<file path="config.mk">
export PLATFORM = asap7
export DESIGN_NAME = uart_tx_arb_flat
export DESIGN_NICKNAME = d
export VERILOG_FILES = /design/src/rtl/uart_tx_arb_if.sv /design/src/rtl/uart_tx_arb.sv /design/src/flat_wrapper.sv
export SDC_FILE = /design/constraint.sdc
export NUM_CORES = 1
export LEC_CHECK = 0
export BUFFER_PORTS_ARGS = -buffer_cell BUFx2_ASAP7_75t_R
export CORE_MARGIN = 2
export CORE_UTILIZATION = 55
export CORNER = BC
export DETAILED_ROUTE_END_ITERATION = 10
export PLACE_DENSITY = 0.86
export SLEW_MARGIN = 20
export SYNTH_ARGS = -nofsm -noshare
export SYNTH_HDL_FRONTEND = slang
export SYNTH_SLANG_ARGS = --single-unit
</file>
<file path="constraint.sdc">
# times in ps, capacitances in fF
create_clock -name clk -period 620 [get_ports clk]
set_clock_uncertainty 20 [all_clocks]
set_input_delay 93 -clock clk [delete_from_list [all_inputs] [get_ports clk]]
set_output_delay 93 -clock clk [all_outputs]
set_load 5 [all_outputs]
</file>
<file path="src/rtl/uart_tx_arb_if.sv">
// uart_tx_arb_if: requester-side valid/ready bundle for uart_tx_arb.
// Byte i of req_data sits at [8i+7:8i].
interface uart_tx_arb_if #(
  parameter int NREQ = 2
);
  logic [NREQ-1:0]   req_valid;
  logic [8*NREQ-1:0] req_data;
  logic [NREQ-1:0]   req_ready;

  modport master (
    output req_valid,
    output req_data,
    input  req_ready
  );

  modport slave (
    input  req_valid,
    input  req_data,
    output req_ready
  );
endinterface

</file>
<file path="src/rtl/uart_tx_arb.sv">
// uart_tx_arb: arbitrates requester bytes into the single uart_tx serializer.
// Define UART_TX_ARB_PRIO_EN for fixed priority instead of round-robin.
module uart_tx_arb #(
  parameter int NREQ      = 2,
  parameter int GAP_TICKS = 0
) (
  input  logic         clk,
  input  logic         rst_n,
  input  logic         tick_16x,
  input  logic         enable,
  input  logic [2:0]   lcr_cfg,
  uart_tx_arb_if.slave req,
  output logic [7:0]   utx_din,
  output logic         utx_start,
  output logic [2:0]   utx_lcr,
  input  logic         utx_busy,
  input  logic         utx_done,
  output logic         busy,
  output logic         frame_done,
  output logic [1:0]   done_id
);

  localparam logic [7:0] GAP_LAST =
    8'((GAP_TICKS > 0) ? GAP_TICKS - 1 : 0);

  typedef enum logic [1:0] {
    S_IDLE,
    S_START,
    S_WAIT,
    S_GAP
  } state_e;

  state_e state_q, state_d;

  logic [7:0] din_q, din_d;
  logic [2:0] lcr_q, lcr_d;
  logic [1:0] id_q, id_d;
  logic [1:0] did_q, did_d;
  logic       fd_q, fd_d;
  logic [7:0] gap_q, gap_d;

  logic [3:0]      vld;
  logic [7:0]      byte_w [4];
  logic [1:0]      gnt;
  logic            accept;
  logic [NREQ-1:0] rdy;

  // Widen to four slots so a 2-bit grant always indexes legally.
  assign vld = 4'(req.req_valid);

  for (genvar i = 0; i < 4; i++) begin : g_byte
    if (i < NREQ) begin : g_on
      assign byte_w[i] = req.req_data[8*i +: 8];
    end else begin : g_off
      assign byte_w[i] = '0;
    end
  end

`ifdef UART_TX_ARB_PRIO_EN
  always_comb begin
    gnt = '0;
    for (int k = NREQ - 1; k >= 0; k--) begin
      if (vld[2'(k)]) gnt = 2'(k);
    end
  end
`else
  logic [1:0] ptr_q;

  always_comb begin
    logic       hit;
    logic [1:0] c;
    gnt = '0;
    hit = 1'b0;
    for (int k = 1; k <= NREQ; k++) begin
      c = 2'((int'(ptr_q) + k) % NREQ);
      if (!hit && vld[c]) begin
        gnt = c;
        hit = 1'b1;
      end
    end
  end

  // Pointer moves only on accept; reset value makes requester 0 win first.
  always_ff @(posedge clk or negedge rst_n) begin
    if (!rst_n) begin
      ptr_q <= 2'(NREQ - 1);
    end else if (accept) begin
      ptr_q <= gnt;
    end
  end
`endif

  assign accept = rst_n && enable &&
                  (state_q == S_IDLE) && (|vld);

  always_comb begin
    for (int i = 0; i < NREQ; i++) begin
      rdy[i] = accept && (gnt == 2'(i));
    end
  end

  assign req.req_ready = rdy;

  always_comb begin
    state_d = state_q;
    din_d   = din_q;
    lcr_d   = lcr_q;
    id_d    = id_q;
    did_d   = did_q;
    fd_d    = 1'b0;
    gap_d   = gap_q;
    unique case (state_q)
      S_IDLE: begin
        if (accept) begin
          din_d   = byte_w[gnt];
          lcr_d   = lcr_cfg;
          id_d    = gnt;
          state_d = S_START;
        end
      end
      S_START: begin
        if (utx_busy) state_d = S_WAIT;
      end
      S_WAIT: begin
        if (utx_done) begin
          fd_d    = 1'b1;
          did_d   = id_q;
          state_d = (GAP_TICKS > 0) ? S_GAP : S_IDLE;
        end
      end
      S_GAP: begin
        if (tick_16x) begin
          if (gap_q == GAP_LAST) begin
            gap_d   = '0;
            state_d = S_IDLE;
          end else begin
            gap_d = gap_q + 8'd1;
          end
        end
      end
      default: state_d = S_IDLE;
    endcase
  end

  always_ff @(posedge clk or negedge rst_n) begin
    if (!rst_n) begin
      state_q <= S_IDLE;
      din_q   <= '0;
      lcr_q   <= '0;
      id_q    <= '0;
      did_q   <= '0;
      fd_q    <= 1'b0;
      gap_q   <= '0;
    end else begin
      state_q <= state_d;
      din_q   <= din_d;
      lcr_q   <= lcr_d;
      id_q    <= id_d;
      did_q   <= did_d;
      fd_q    <= fd_d;
      gap_q   <= gap_d;
    end
  end

  // uart_tx reads din/lcr live, so they come straight from held registers.
  assign utx_din    = din_q;
  assign utx_lcr    = lcr_q;
  assign utx_start  = (state_q == S_START);
  assign busy       = (state_q != S_IDLE);
  assign frame_done = fd_q;
  assign done_id    = did_q;

endmodule
</file>
<file path="src/flat_wrapper.sv">
// flat-port wrapper written by rule: the top's interface ports become plain ports
module uart_tx_arb_flat 
#(
  parameter int NREQ      = 2,
  parameter int GAP_TICKS = 0
)
  (clk, rst_n, tick_16x, enable, lcr_cfg, utx_din, utx_start, utx_lcr, utx_busy, utx_done, busy, frame_done, done_id, req_req_valid, req_req_data, req_req_ready);
  uart_tx_arb_if #(.NREQ(NREQ)) req_i ();
  input  logic clk;
  input  logic rst_n;
  input  logic tick_16x;
  input  logic enable;
  input  logic [2:0] lcr_cfg;
  output logic [7:0] utx_din;
  output logic utx_start;
  output logic [2:0] utx_lcr;
  input  logic utx_busy;
  input  logic utx_done;
  output logic busy;
  output logic frame_done;
  output logic [1:0] done_id;
  input wire logic [$bits(req_i.req_valid)-1:0] req_req_valid;
  input wire logic [$bits(req_i.req_data)-1:0] req_req_data;
  output wire logic [$bits(req_i.req_ready)-1:0] req_req_ready;
  assign req_i.req_valid = req_req_valid;
  assign req_i.req_data = req_req_data;
  assign req_req_ready = req_i.req_ready;
  uart_tx_arb #(.NREQ(NREQ), .GAP_TICKS(GAP_TICKS)) u_core (.clk(clk), .rst_n(rst_n), .tick_16x(tick_16x), .enable(enable), .lcr_cfg(lcr_cfg), .req(req_i), .utx_din(utx_din), .utx_start(utx_start), .utx_lcr(utx_lcr), .utx_busy(utx_busy), .utx_done(utx_done), .busy(busy), .frame_done(frame_done), .done_id(done_id));
endmodule
</file>
==> results.ini, run 1 <==
[outcome]
status=finished, final reports clean

[floorplan]
ios=45
fp.dieH_um=9.61
rows=20
core-area_um2=29.7
initial_core_util=0.581
fp.dieW_um=9.61
dieArea_um2=92.3

[sta]
hold_violations=0
fmax_ghz=2.61
finalCriticalPeriod_ps=384
setup_violations=0
worst_slack_ps=236
tightest_slew_ps=107
rsz0062_at_grt=false
relSlewSlack=0.665
tns_ps=0
period_share=0.619
slew_violations=0

[placement]
io_buffers=43
hpwlAfterDp_um=305
finalWeightedCongestion=0.505
post-place-ws_ps=240
dpl.cell_count=206

[min_path]
hold_path.class=register to register
worstHoldEndpoint=u_core.id_q[0]
worstHoldPathCells=2
hold_start=u_core.id_q[0]

[final_layout]
syn_to_final_growth_pct=29.7
drive_gt1_frac=0.441
fillers=155
antenna_cells=0
final_util=0.754
regArea_um2=9.48
multi_input_area_um2=6.33
finalNonFillerCells=210
finalNetCount=198

[setup_path]
cp.required_ps=507
start_kind=input pin
regToRegSetupSlack_ps=387
critical_path.max_fanout=26
r2r-end=u_core.utx_din[1]
r2r-start=u_core.state_q[1]
crit_chain=BUFx2 > AND4x2 > OAI21x1 > NOR2x2 > BUFx2
cp_data_arrival_time_ps=271
worstSetupPathType=input pin to output port
slowest_stage=OAI21x1
rr_worst_depth=4
slowest_delay_ps=40
end_kind=output port
cpMostUsedCell=BUFx2

[logic_synthesis]
ys_types=28
syn_area_per_cell_um2=0.166
synth-main-ff-cell=DFFASRHQNx1
async_flop_share=1.00
yosys-top-cells-count=DFFASRHQNx1 (25), INVx1 (20), AO222x2 (8)
synthXorXnorAreaFrac=0.0556
synth_comb_area_leader=compound AO/OA/AOI/OAI gates
synthCells=104
yosys.area_share.adder=0
synth_seq_cells=25
yosys_warnings=1
synthTopCellsByArea=DFFASRHQNx1 (55%), AO222x2 (8.1%), INVx1 (5.1%)
synth_top_area_frac=0.548
yosysTopAreaCell=DFFASRHQNx1
synth_compound_area_frac=0.158
synth_seq_area_share=0.548
netlist_area_um2=17.3
yosysMostFrequentCell=DFFASRHQNx1
synth-simple-area-share=0.153

[cts]
post_cts_resized=0
root_buffer=BUFx2
clockBufferDepth=2
cts_buffers=3
cts_setup_buffers=0
cts_hold_buf=0
clk_pin_slew_worst_paths_ps=32
cts_tree=built
htree_levels=1
clkLatencyLatePin_ps=37
clkSinkCount=25

[power]
irDropWorstVdd_v=0.00668
p_clk_frac=0.098
p_int_mw=0.165
netSwitchingPower_mw=0.111
powerDensity_nw_per_um2=12300
swShare=0.403
combPwrFrac=0.462
p_leak_nw=9.73
seq_power_share=0.440

[global_route]
grt.total_usage=0.0475
grt_max_degree=27
grt_pass1_wl_um=555
grt-ovfl-total=0
grt_pass1_vias=1148

[route]
num_vias=1254
dr.pass1.iters=2
drc=0
drtAntennaViolNets=0
wl_um=365
drt_iter0_drc=9
viasPerCell=5.97
wl_per_cell_um=1.74

[job]
maxCapViolCount=0

## cell families after synthesis
| logic type | count (synthesis) |
|---|---|
| simple gates | 25 |
| flops | 25 |
| buf+inv | 25 |
| xor+xnor | 6 |
| other cells | 2 |
| compound gates | 21 |
## registers in the layout (all words and copies together) (netlist names)
register,cells
u_core.utx_din,8
u_core.ptr_q,1
u_core.utx_lcr,3
u_core.id_q,1
u_core.frame_done,1
u_core.gap_q,8
u_core.done_id,1
u_core.state_q,2
## routing by layer
layer | up-vias | global-route usage | routed length [um]
M7 | - | 0 | 0
M6 | 0 | 0 | 0
M5 | 0 | 0.0246 | 36
M4 | 35 | 0.0248 | 42
M3 | 103 | 0.0913 | 165
M2 | 657 | 0.0930 | 121
M1 | 459 | - | -
## critical path, delay by kind of cell
kind            cells  cell delay, ps
compound gates      1              40
simple gates        2              63
buf+inv             2              65
## worst max path at each step
| stage | from | cells after the start | endpoint |
|---|---|---|---|
| 3_3_place_gp | rst_n | 5 | req_req_ready[0] |
| 6_report | rst_n | 5 | req_req_ready[0] |
| 5_1_grt | rst_n | 5 | req_req_ready[0] |
| 4_1_cts | rst_n | 5 | req_req_ready[0] |
| 2_1_floorplan | enable | 3 | req_req_ready[0] |
| 3_5_place_dp | rst_n | 5 | req_req_ready[0] |
## stage by stage
step	power (mW)	hold WS [ps]	instance area, um2
floorplan	0.222	26.5	18.3
global placement	0.249	28.1	22.1
detailed placement	0.251	27.9	22.1
CTS	0.277	28.4	22.4
global route	0.285	30.4	22.4
finish	0.276	28.5	22.4
## placed cells by master, fill, tap and decap left out
cell type    Yosys  final
AND2x2           3      3
AND3x1           1      1
AND4x1           1      1
AND4x2           1      1
AND5x1           1      1
AO21x1           4      4
AO222x2          8      8
AO32x1           1      1
BUFx2            2     46
DFFASRHQNx1     25     25
INVx1           20     20
INVx4            0      1
NAND2x1          5      5
NAND3x1          1      1
NOR2x1           2      2
NOR2x2           1      1
NOR3x1           1      1
OA21x2           5      5
OAI21x1          3      3
OR3x1            3      3
OR3x4            2      2
OR4x2            2      2
OR5x1            1      1
TIEHIx1          1     25
TIELOx1          1      1
XNOR2x2          1      1
XOR2x2           5      5
## area by class of cell
class,count,area share
well taps,40,0.0520
clock buffers,3,0.00975
inverters,20,0.0390
flip-flops and latches,25,0.423
repair buffers,43,0.140
clock inverters,1,0.00390
tie cells,26,0.0507
multi-input cells,52,0.282
## power by group through the flow
stage | combinational [mW] | sequential, mW | clock, mW
2_1_floorplan | 0.106 | 0.116 | 0
6_report | 0.127 | 0.121 | 0.0271
5_1_grt | 0.133 | 0.123 | 0.0290
3_3_place_gp | 0.127 | 0.122 | 0
4_1_cts | 0.129 | 0.121 | 0.0272
3_5_place_dp | 0.128 | 0.123 | 0
(Power assumes the default switching activity.)
==> run 2: changes to the inputs <==
- CORE_UTILIZATION: 55 -> 51
- PLACE_DENSITY: 0.86 -> 0.81
- clock period: 620 -> 370 ps (I/O delays scaled with it)
==> run 2 against run 1 <==
Net effect:
- critical path type is now register to output port
- register-to-register slack got worse by 250 ps
- flip-flop and latch count unchanged
- die area up 4.5%
==> results.ini, run 2 (synthesis results as in run 1) <==
[global_route]
grt_pass1_vias=1132  ; -1.4%
grt_pass1_wl_um=572  ; +3.1%
grt-ovfl-total=0  ; unchanged
grt_max_degree=26  ; -3.7%
grt.total_usage=0.0458  ; -0.00163

[power]
p_leak_nw=9.96  ; +2.3%
irDropWorstVdd_v=0.0118  ; +76%
powerDensity_nw_per_um2=21000  ; +71%

[setup_path]
cp_num_cells=4  ; -1
slowest_delay_ps=69  ; +29 ps
cp.required_ps=295  ; -213 ps
cp_num_buf_inv=1  ; -1
r2r-start=u_core.state_q[1]
crit_chain=AND4x2 > OAI21x1 > NOR2x2 > BUFx2
regToRegSetupSlack_ps=136  ; -251 ps
r2r-end=u_core.utx_din[6]
rr_worst_depth=4  ; unchanged
worstSetupPathType=register to output port
critical_path.top_delay_family=flip-flops
slowest_stage=DFFASRHQNx1
start_kind=register
endpoint=req_req_ready[0]
critical_path.max_fanout=18  ; -31%
cp_data_arrival_time_ps=237  ; -33 ps
end_kind=output port
crit_path_start=u_core.state_q[1]

[cts]
cts_tree=built
clkSinkCount=25  ; unchanged
cts_hold_buf=0  ; unchanged
clockBufferDepth=2  ; unchanged
clkLatencyLatePin_ps=38  ; about the same
post_cts_resized=0  ; unchanged
htree_levels=1  ; unchanged
cts_setup_buffers=0  ; unchanged
cts_buffers=3  ; unchanged
root_buffer=BUFx2
clk_pin_slew_worst_paths_ps=32  ; about the same

[sta]
tightest_slew_ps=105  ; -2.12 ps
setup_violations=0  ; unchanged
rsz0062_at_grt=false
period_share=0.845
tns_ps=0  ; unchanged
slew_violations=0  ; unchanged
finalCriticalPeriod_ps=313
relSlewSlack=0.672  ; +0.00663
hold_violations=0  ; unchanged
fmax_ghz=3.20

[job]
maxCapViolCount=0  ; unchanged

[floorplan]
ios=45  ; unchanged
fp.dieW_um=9.82  ; +2.2%
core-area_um2=30.9  ; +3.9%
fp.dieH_um=9.82  ; +2.2%
initial_core_util=0.559  ; -0.0219
dieArea_um2=96.5  ; +4.5%
rows=20  ; unchanged

[route]
wl_um=367  ; +0.55%
m2_length_um=112  ; -7.4%
num_vias=1252  ; -0.16%
dr.pass1.iters=2  ; unchanged
drc=0  ; unchanged
drt_iter0_drc=46  ; +37
wl_m4_um=31  ; -26%
viasPerCell=5.93  ; -0.63%
drtAntennaViolNets=0  ; unchanged
wl_m3_um=179  ; +8.5%
wl_per_cell_um=1.74  ; about the same

[min_path]
hold_path.class=input pin to async pin

[final_layout]
drive_gt1_frac=0.444  ; +0.00327
antenna_cells=0  ; unchanged
syn_to_final_growth_pct=31.0
final_cell_mix=BUFx2 (46), DFFASRHQNx1 (25), TIEHIx1 (25)
final_common_cell=BUFx2
final_util=0.733  ; -0.0209
fillers=159  ; +2.6%
finalNetCount=199  ; +0.51%

[outcome]
status=finished, final reports clean

[placement]
finalWeightedCongestion=0.508  ; +0.49%
hpwlAfterDp_um=302  ; -1.2%
io_buffers=43  ; unchanged

## run 2: changes by cell type in the layout (fill, tap and decap cells not counted), sizes merged
cell  previous run  this run
BUF             46        48
INV             21        20
## run 2: stage by stage
step                      setup WS (ps)  hold WS, ps  instances  instance area [um2]  power (mW)
after floorplan                     161         9.71        128                 18.3       0.372
after global placement              107         28.1        207                 22.2       0.419
after detailed placement            104         28.2        207                 22.2       0.421
after CTS                          58.2         7.73        211                 22.7       0.479
after global routing               45.0         4.17        211                 22.7       0.493
final                              57.2         8.91        211                 22.7       0.477
## run 2: final cells by class
class                   instances  area (um2)  share of cell area
clock buffers                   4       0.452              0.0199
tie cells                      26        1.14              0.0502
well taps                      40        1.17              0.0515
repair buffers                 44        3.22               0.142
multi-input cells              52        6.33               0.279
inverters                      20       0.875              0.0386
flip-flops and latches         25        9.48               0.418
## run 2: worst min-delay path by stage
stage	from	to	slack, ps	cells past startpoint
floorplan	rst_n	u_core.ptr_q[0]	10	0
CTS	utx_busy	u_core.state_q[1]	8	2
global route	utx_busy	u_core.state_q[1]	4	2
global placement	u_core.utx_lcr[1]	u_core.utx_lcr[1]	28	2
detailed placement	u_core.utx_lcr[2]	u_core.utx_lcr[2]	28	2
finish	rst_n	u_core.gap_q[7]	9	2
## run 2: power by group
| group | switching [mW] | leakage, nW | internal (mW) | total (mW) |
|---|---|---|---|---|
| registers | 0.0389 | 2.91 | 0.164 | 0.203 |
| clock network | 0.0305 | 0.359 | 0.0295 | 0.0600 |
| logic | 0.115 | 6.69 | 0.0986 | 0.213 |
| total | 0.184 | 9.96 | 0.292 | 0.477 |
## run 2: metal layers
metal  vias to the layer above  part of all wire  GRT usage
M4                          49             0.084     0.0219
M6                           0                 0          0
M1                         461                 -          -
M3                          88              0.49     0.0852
M2                         654              0.31     0.0837
M7                           -                 0          0
M5                           0              0.12     0.0365
==> run 3: changes to the inputs <==
- ABC_AREA: default -> 1
- CORE_UTILIZATION: 51 -> 48
- PLACE_DENSITY: 0.81 -> 0.77
- clock period: 370 -> 284 ps (I/O delays scaled with it)
==> run 3 against run 2 <==
Net effect:
- clock power down 3.7%
- die area increased by 19%
- flip-flop and latch count stayed put
- synthesized area up 25%
- critical endpoint is now req_req_ready[1]
- total power increased by 44%
- largest power group unchanged
- synthesized cell count up 52%
- utilization decreased by 9.9 points
- critical path type unchanged
- worst setup slack worse by 32 ps
- wire length is 6.8% higher
- highest routed layer unchanged
- sequential power rose by 34%
==> results.ini, run 3 <==
[logic_synthesis]
syn_area_per_cell_um2=0.137  ; -17%
yosys-top-cells-count=INVx1 (28), DFFASRHQNx1 (25), NOR2x1 (19)
synth_seq_cells=25  ; unchanged
synthCells=158  ; +52%
yosys_warnings=1  ; unchanged
yosysTopAreaCell=DFFASRHQNx1
netlist_area_um2=21.7  ; +25%
yosysMostFrequentCell=INVx1
synthTopCellsByArea=DFFASRHQNx1 (44%), NOR2x1 (7.7%), AO21x1 (6.5%)
ys_types=26  ; -7.1%
async_flop_share=1.00  ; unchanged
synth_top_area_frac=0.437  ; -0.111
synth-main-ff-cell=DFFASRHQNx1
synth_seq_area_share=0.437  ; -0.111

[route]
dr.pass1.iters=2  ; unchanged
m2_length_um=159  ; +42%
num_vias=1465  ; +17%
wl_m3_um=158  ; -12%
drt_iter0_drc=34  ; -26%
wl_m4_um=54  ; +74%
wl_um=392  ; +6.8%
viasPerCell=5.25  ; -12%
drc=0  ; unchanged
wl_per_cell_um=1.41  ; -19%
drtAntennaViolNets=0  ; unchanged

[power]
powerDensity_nw_per_um2=25200  ; +20%
finalPower_mw=0.687  ; +44%
p_leak_nw=12.2  ; +23%
irDropWorstVdd_v=0.00400  ; -66%

[final_layout]
finalNonFillerCells=279  ; +32%
final_util=0.634  ; -0.0985
antenna_cells=0  ; unchanged
syn_to_final_growth_pct=26.0
final_common_cell=BUFx2
design_area_um2=27.3  ; +21%
final_cell_mix=BUFx2 (53), INVx1 (28), DFFASRHQNx1 (25), TIEHIx1 (25), NOR2x1 (19)
finalNetCount=259  ; +30%
drive_gt1_frac=0.355  ; -0.0895

[sta]
rsz0062_at_grt=false
period_share=0.911
setup_violations=0  ; unchanged
worst_slack_ps=25.3  ; -31.9 ps
finalCriticalPeriod_ps=259
hold_violations=0  ; unchanged
fmax_ghz=3.87
tns_ps=0  ; unchanged
tightest_slew_ps=62.3  ; -42.6 ps
timing.hold.ws_ps=7.07  ; -1.84 ps
slew_violations=0  ; unchanged
relSlewSlack=0.805  ; +0.133

[floorplan]
fp.dieH_um=10.7  ; +9.1%
initial_core_util=0.504  ; -0.0557
rows=24  ; +20%
dieArea_um2=115  ; +19%
fp.dieW_um=10.7  ; +9.1%
core-area_um2=43.0  ; +39%
ios=45  ; unchanged

[setup_path]
worstSetupPathType=register to output port
critical_path.max_fanout=10  ; -8
cp.required_ps=221  ; -73 ps
start_kind=register
cp_num_buf_inv=3  ; +2
critical_path.top_delay_family=flip-flops
cp_data_arrival_time_ps=196  ; -41 ps
crit_chain=OAI21x1 > INVx2 > NAND2x1 > INVx1 > BUFx2
regToRegSetupSlack_ps=91  ; -45 ps
slowest_delay_ps=52  ; -16 ps
slowest_stage=DFFASRHQNx1
end_kind=output port

[cts]
cts_hold_buf=6  ; +6
clkSinkCount=25  ; unchanged
root_buffer=BUFx2
cts_setup_buffers=0  ; unchanged
clockBufferDepth=2  ; unchanged
post_cts_resized=0  ; unchanged
clkLatencyLatePin_ps=37  ; about the same
htree_levels=1  ; unchanged
cts_tree=built
clk_pin_slew_worst_paths_ps=31  ; about the same
cts_buffers=3  ; unchanged

[placement]
io_buffers=43  ; unchanged
dpl.cell_count=269  ; +30%
finalWeightedCongestion=0.517  ; +1.8%
post-place-ws_ps=51.5  ; -52.1 ps
placed_area_um2=26.6  ; +20%
hpwlAfterDp_um=329  ; +9.2%

[min_path]
hold_path.class=input pin to register

[global_route]
grt.total_usage=0.0443  ; -0.00154
grt_pass1_vias=1377  ; +22%
grt_max_degree=26  ; unchanged
grt-ovfl-total=0  ; unchanged
grt_pass1_wl_um=649  ; +13%

[job]
maxCapViolCount=0  ; unchanged

[outcome]
status=finished, final reports clean

run 3: cell types whose count changed in the layout (fill, tap and decap cells not counted), moves of 3 or more:
cell	change
NOR3x1	+3
NAND2x1	+7
AOI21x1	+4
AO21x2	+5
AO222x2	-8
AND2x2	+8
OR3x1	-3
BUFx3	+3
BUFx2	+7
NOR2x1	+17
OAI21x1	+5
AO21x1	+12
INVx1	+8
OA21x2	-4
run 3: final timing paths:
path,start,endpoint,depth (start not counted)
worst max-delay path,u_core.ptr_q[0],req_req_ready[1],5
worst min-delay path,lcr_cfg[2],u_core.utx_lcr[2],3
worst max register to register,u_core.state_q[0],u_core.gap_q[5],5
worst min register to register,u_core.id_q[0],u_core.id_q[0],1
max in group asynchronous,rst_n,u_core.ptr_q[0],3
min in group asynchronous,rst_n,u_core.done_id[0],3
run 3: logic make-up after synthesis:
group                  count (synthesis)  share of synthesized area
AO/OA/AOI/OAI                         35                      0.164
XOR/XNOR                               4                     0.0296
AND/OR/NAND/NOR                       54                      0.256
other                                  2                    0.00403
buffers and inverters                 38                      0.110
flip-flops                            25                      0.437
run 3: layout make-up:
cell class / instances / area, um2
Clock buffer: 4 / 0.292
Fill cell: 227 / 15.7
Inverter: 30 / 1.34
Multi-Input combinational cell: 93 / 9.74
Sequential cell: 25 / 9.48
Tap cell: 48 / 1.40
Tie cell: 26 / 1.14
Timing Repair Buffer: 53 / 3.92
run 3: power by group:
part	internal [mW]	total (mW)	switching, mW
clock	0.0190	0.0578	0.0389
sequential	0.211	0.272	0.0609
combinational	0.149	0.357	0.208
total	0.379	0.687	0.308
run 3: worst reg2reg max path, stage by stage (launching register included):
cell and delay [ps]:
DFFASRHQNx1 47, BUFx3 24, NOR3x2 26, NAND3x1 26, NOR2x1 13, XOR2x2 25
run 3: metal layers:
metal  part of all wire  GRT usage
M2                 0.41     0.0981
M3                 0.40     0.0723
M4                 0.14     0.0301
M5                0.048     0.0199
M6                    0          0
M7                    0          0
